## src/rtl/regfile_mux_nport.sv

```systemverilog
// Register file with NUM_RD read ports, one write port and an optional hardwired zero register.
// Defining REGFILE_WR_BYPASS_EN forwards same-cycle write data to matching read ports.
module regfile_mux_nport #(
  parameter int NUM_REGS = 32,
  parameter int DATA_W   = 64,
  parameter int NUM_RD   = 2,
  parameter int ZERO_REG = 31,
  parameter int REG_OUT  = 0,
  localparam int ADDR_W  = $clog2(NUM_REGS)
) (
  input  logic                     clk,
  input  logic                     reset_n,
  input  logic                     wr_en,
  input  logic [ADDR_W-1:0]        wr_addr,
  input  logic [DATA_W-1:0]        wr_data,
  input  logic [NUM_RD*ADDR_W-1:0] rd_addr,
  output logic [NUM_RD*DATA_W-1:0] rd_data
);

  // An index is live when it names real storage other than the zero register.
  function automatic logic addr_live(input logic [ADDR_W-1:0] addr);
    return (int'(addr) < NUM_REGS) && (int'(addr) != ZERO_REG);
  endfunction

  logic [DATA_W-1:0]        regs [NUM_REGS];
  logic [ADDR_W-1:0]        rd_idx [NUM_RD];
  logic [NUM_RD*DATA_W-1:0] sel_flat;
  logic                     wr_ok;

  assign wr_ok = reset_n && wr_en && addr_live(wr_addr);

  for (genvar p = 0; p < NUM_RD; p++) begin : g_idx
    assign rd_idx[p] = rd_addr[p*ADDR_W +: ADDR_W];
  end

  always_ff @(posedge clk or negedge reset_n) begin
    if (!reset_n) begin
      for (int i = 0; i < NUM_REGS; i++) begin
        regs[i] <= '0;
      end
    end else if (wr_ok) begin
      regs[wr_addr] <= wr_data;
    end
  end

  // Dead indices (zero register, out of range) select the constant-zero leg of each port's mux.
  always_comb begin
    sel_flat = '0;
    for (int p = 0; p < NUM_RD; p++) begin
      if (addr_live(rd_idx[p])) begin
        sel_flat[p*DATA_W +: DATA_W] = regs[rd_idx[p]];
      end
`ifdef REGFILE_WR_BYPASS_EN
      if (wr_ok && (rd_idx[p] == wr_addr)) begin
        sel_flat[p*DATA_W +: DATA_W] = wr_data;
      end
`endif
    end
  end

  if (REG_OUT != 0) begin : g_reg_out
    logic [NUM_RD*DATA_W-1:0] rd_q;

    always_ff @(posedge clk or negedge reset_n) begin
      if (!reset_n) begin
        rd_q <= '0;
      end else begin
        rd_q <= sel_flat;
      end
    end

    assign rd_data = rd_q;
  end else begin : g_comb_out
    assign rd_data = sel_flat;
  end

endmodule

```

## config.mk

```make
export PLATFORM = ihp-sg13g2
export DESIGN_NAME = regfile_mux_nport
export DESIGN_NICKNAME = d
export VERILOG_FILES = /design/src/rtl/regfile_mux_nport.sv
export SDC_FILE = /design/constraint.sdc
export NUM_CORES = 2
export LEC_CHECK = 0
export ABC_AREA = 1
export BUFFER_PORTS_ARGS = -buffer_cell sg13g2_buf_2
export CAP_MARGIN = 20
export CELL_PAD_IN_SITES_DETAIL_PLACEMENT = 0
export CELL_PAD_IN_SITES_GLOBAL_PLACEMENT = 1
export CORE_AREA = 18 18 873 790
export CTS_BUF_LIST = sg13g2_buf_16
export CTS_CLUSTER_DIAMETER = 120
export DETAILED_ROUTE_END_ITERATION = 12
export DIE_AREA = 0 0 891 808
export PLACE_DENSITY = 0.61
export REMOVE_ABC_BUFFERS = 1
export SYNTH_ARGS = -nofsm -noshare
export SYNTH_HDL_FRONTEND = slang
export SYNTH_SLANG_ARGS = --single-unit
```

## constraint.sdc

```tcl
create_clock -name clk -period 1.6 [get_ports clk]
set_input_delay 0 -clock clk [delete_from_list [all_inputs] [get_ports clk]]
set_output_delay 0 -clock clk [all_outputs]
set_load 0.03 [all_outputs]
```

== Word-level counts from Yosys, hierarchy flattened ==
Index checks and enable logic that the tools add are counted.

* Output and inout bits: 128
* Input port bits: 82
* Register bits: 2048
* Word-level logic and storage cells: 56

* Equal/unequal tests: 3
* Bitwise operators: 3
* Order comparisons: 4
* Reduce and logical (&&, ||, !) cells: 3
* Muxes and demuxes: 11

{| class="wikitable"
|+ Operator list
! operator !! number
|-
| $bwmux W2048 || 1
|-
| $bmux W64 S5 || 2
|-
| $mux W64 || 7
|-
| $demux W64 S5 || 1
|-
| $ge A6 B6 Y1 const B || 3
|-
| $not A5 Y6 || 3
|-
| $ne A5 B1 Y1 const B || 3
|-
| $lt A6 B1 Y1 const B || 1
|-
| $logic_and A1 B1 Y1 || 3
|}

== Logic depth before layout (Yosys ltp) ==
* Word-level depth: 6
* Gate-level depth with buffers: 14
* Depth with buffers taken out: 11

== Worst setup path before layout ==
OpenSTA, ideal clock, no wires.

* Path type: input to output
* Start point: input port rd_addr[0]
* End point: output port rd_data[45]
* Stages on the path: 12
* Setup slack: 683 ps
* Arrival time: 917 ps
* Path through: buf_16 > inv_8 > buf_16 > buf_16 > buf_16 > buf_16 > a21oi_2 > o21ai_1 > nand3_1 > nor2b_1 > nor2_2 > nor2_1

* Longest elaborated chain between the ends: 5

{| class="wikitable"
|+ Ends and longest elaborated chain
! element !! RTL line !! RTL
|-
| start, declared || 16 || <nowiki>input logic [NUM_RD*ADDR_W-1:0] rd_addr,</nowiki>
|-
| $not A5 Y6 (not written as such) || 51 || <nowiki>sel_flat[p*DATA_W +: DATA_W] = regs[rd_idx[p]];</nowiki>
|-
| $bmux W64 S5 || 51 ||
|-
| $mux W64 (not written as such) (2 in a row) || 51 ||
|-
| $mux W64 (*) || 50 || <nowiki>if (addr_live(rd_idx[p])) begin</nowiki>
|-
| end, declared || 17 || <nowiki>output logic [NUM_RD*DATA_W-1:0] rd_data</nowiki>
|}

Mark *: on every way between the ends. The rest lies on a longest branch, timed or not. The select of a mux whose other input is x is not followed.

== Worst setup path in the final report ==
* Start point: input port wr_addr[0]
* End point: register regs[642] in the netlist's numbering

* Longest elaborated chain between the ends: 6

{| class="wikitable"
|+ Ends and longest elaborated chain
! element !! RTL line !! RTL
|-
| start, declared || 14 || <nowiki>input logic [ADDR_W-1:0] wr_addr,</nowiki>
|-
| $not A5 Y6 (not written as such) || 42 || <nowiki>regs[wr_addr] <= wr_data;</nowiki>
|-
| $ge A6 B6 Y1 (not written as such) or $lt A6 B1 Y1 (tied branches) || 42 ||
|-
| $logic_and A1 B1 Y1 (not written as such) || 42 ||
|-
| $mux W64 (not written as such) || 42 ||
|-
| $demux W64 S5 || 42 ||
|-
| $bwmux W2048 || 42 ||
|-
| end signal, assigned by index || 42 ||
|-
| end, declared || 25 || <nowiki>logic [DATA_W-1:0] regs [NUM_REGS];</nowiki>
|}

Several ways; a longest one is shown, not always the timed one.
A chain may end at the register's enable or synchronous reset.

==> impl_metrics.csv <==
group,metric,value,unit
finish,largest_reg_flops,1984,
yosys,syn_area,229000,um^2
finish,antenna_cells,0,
clock_network,clk_pin_slew_worst_paths,30,ps
detailed_routing,wl_metal2,340000,um
detailed_routing,ant_nets,0,
die,num_rows,203,
flow_run,drv_cap,0,
grt,grt_max_degree,9,
yosys,synthMuxAreaShare,0,%
pwr,powerDensity,563,nW/um^2
finish,final_layout_size_suffix_gt1_share,14.5,%
run_status,status,"complete, no violations",
setup_path,required,1910,ps
die,initial_core_util,35.0,%
yosys,ys_top_cells_by_area,"dfrbpq_1 (42%), nand2_1 (16%), o21ai_1 (9.6%)",
detailed_routing,drt_first_pass_iters,5,
setup_path,cp.arrival,1880,ps
pwr,p_leak,26500,nW
die,dieArea,720000,um^2
timing,setup_violations,0,
finish,nFillCells,42200,
setup_path,worstSetupStartpointType,"input pin",
grt,grt_pass1_wl,1010000,um
place,dp_hpwl,565000,um
timing,drv_slew,0,
detailed_routing,vias_per_cell,6.45,
finish,reg_top3,"regs: 1984 flops",
yosys,netlist.area_leader.share,42.4,%
setup_path,worstSetupPathType,"in -> reg",
timing,period_needed,1570,ps
place,dp.cells,18000,
die,die_y,808,um
finish,top_register,"regs",
die,io_pins,210,
hold_path,min_path_type,"in -> reg",
timing,hold_violations,0,
clock_network,clockBufferDepth,4,
grt,grt_pass1_vias,118000,
die,tapCellCount,0,
yosys,synthDistinctLibCells,27,
yosys,synth-main-ff-cell,"dfrbpq_1",
clock_network,numCtsBuffers,322,
clock_network,htree_levels,6,
pwr,p_sw_share,21.4,%
timing,setup_tns,0,ps
pwr,finalPower,144,mW
detailed_routing,drt-initial-drc-count,7493,
yosys,avgSynthCellArea,14.2,um^2
detailed_routing,vias,119000,
timing,drv_fanout,0,
yosys,synth-compound-area-share,13.6,%
place,io_buffers,209,
timing,fin_skew,0,ps
die,die_x,891,um
setup_path,endpoint_kind,"flip-flop",
setup_path,path_max_fanout,8,
timing,timing.fmax,637,MHz
detailed_routing,drcViolationCount,0,
timing,worst_slack,30.3,ps
finish,final_cells,18400,
yosys,synth_top_area_cell,"dfrbpq_1",
yosys,synth.yosys.seq_area_share,42.4,%
pwr,p_sw,30.7,mW
clock_network,cts_tree,"done",
yosys,synthesis.instances,16200,
place,place_ws,-296,ps
yosys,yosysWarnings,1,
pwr,pwr-share-seq,54.7,%
yosys,netlist_top_cells_count,"nand2_1 (4987), o21ai_1 (2419), nand3_1 (2022)",
timing,min_period_over_period,98.1,%
detailed_routing,wl,723000,um
detailed_routing,route.metal4.wl,27600,um
pwr,p_clk_share,32.6,%
clock_network,clock-sinks,1984,
timing,grt_setup_unrepaired,"true",
yosys,synth_comb_area_leader,"simple AND/OR/NAND/NOR gates",
yosys,synth-xor-area-share,0,%
yosys,synth-seq-cells,1984,
timing,tightest_slew,400,ps
pwr,ir_drop,33.6,mV
detailed_routing,routedWlPerCell,39.2,um
grt,antenna_found_initial,9,
die,core,656000,um^2
pwr,p_comb_share,12.7,%
yosys,synth-simple-area-share,27.8,%
grt,grt_usage,12.4,%
timing,fin_hold_ws,173,ps
pwr,internal_power,113,mW
finish,syn2layout_area_growth,11.2,%
finish,nNetsFinal,18500,
grt,overflow,0,
clock_network,root_buffer,"buf_16",
timing,max-slew-margin-rel,84.0,%
yosys,synth.most_common_cell,"nand2_1",
place,place_congestion,0.480,
detailed_routing,wl_metal3,354000,um
clock_network,worstSkewPairLatency,450,ps
==> through the flow <==
stage                     area, um^2  util (%)
after floorplan               199000         -
after global placement        236000      36.0
after detailed placement      236000      36.0
after CTS                     253000      38.6
after global routing          255000      38.9
final                         255000      38.9
==> power by group through the flow <==
stage                     Sequential [mW]  Combinational [mW]  Clock, mW
after floorplan                      77.8                9.83          0
after global placement               78.8                17.3          0
after detailed placement             78.8                17.4          0
after CTS                            78.4                17.7       46.5
after global routing                 79.0                20.2       48.5
final                                78.5                18.2       46.8
==> repair_timing <==
action	CTS	global route
hold endpoints to repair	1206	0
setup buffers	8	24
hold buffers	75	0
gates resized for setup	177	513
pin swaps	42	206
setup endpoints to repair	79	128
==> cells by family after synthesis <==
| group | Yosys count |
|---|---|
| and+or+nand+nor | 8067 |
| AOI/OAI and AO/OA | 3371 |
| buffers and inverters | 2771 |
| DFF | 1984 |
==> cell usage in the layout (no fill, tap or decap) <==
cell	instances
nand2_1	4856
o21ai_1	2419
nand3_1	2022
dfrbpq_1	1871
buf_1	1624
inv_1	1175
buf_2	758
a21oi_1	731
buf_8	513
nand2b_1	440
buf_16	377
buf_4	361
nor2_1	330
nand2_2	140
nor2_2	138
a21oi_2	115
dfrbpq_2	113
a22oi_1	104
inv_2	91
nor2b_1	91
dlygate4sd3_1	75
nor2b_2	27
inv_4	17
nor3_1	9
nor3_2	7
inv_8	5
nand3b_1	4
a21o_1	2
nand4_1	2
nand2b_2	1
==> per-layer routing <==
metal / vias up / share of wire, % / GRT usage [%]
Metal3: 3128 / 49 / 22.4
Metal4: 79 / 3.8 / 0.389
Metal5: - / 0.11 / 0.0158
Metal1: 58300 / - / -
Metal2: 57300 / 47 / 27.1
==> final timing paths <==
kind	start	end	slack (ps)	depth (start not counted)
max	wr_addr[0]	regs[642]	30	8
min	reset_n	regs[620]	170	7
max reg2reg	regs[166]	regs[166]	1030	4
min reg2reg	regs[835]	regs[835]	280	2
max in group asynchronous	reset_n	regs[1486]	660	7
min in group asynchronous	reset_n	regs[1574]	190	4
==> worst max-delay path, stage by stage <==
cell	delay [ps]
dlygate4sd3_1	340
buf_2	140
nor2b_1	340
nand3_1	430
buf_8	200
buf_8	120
buf_1	170
o21ai_1	120
==> layout make-up <==
class	count	area, um^2	area share [%]
Clock inverter	4	29.0	0.0114
Inverter	1284	7300	2.86
Multi-Input combinational cell	11400	95900	37.6
Timing Repair Buffer	3379	39400	15.5
Sequential cell	1984	97400	38.2
Clock buffer	329	14900	5.85
(Power assumes the default switching activity.)
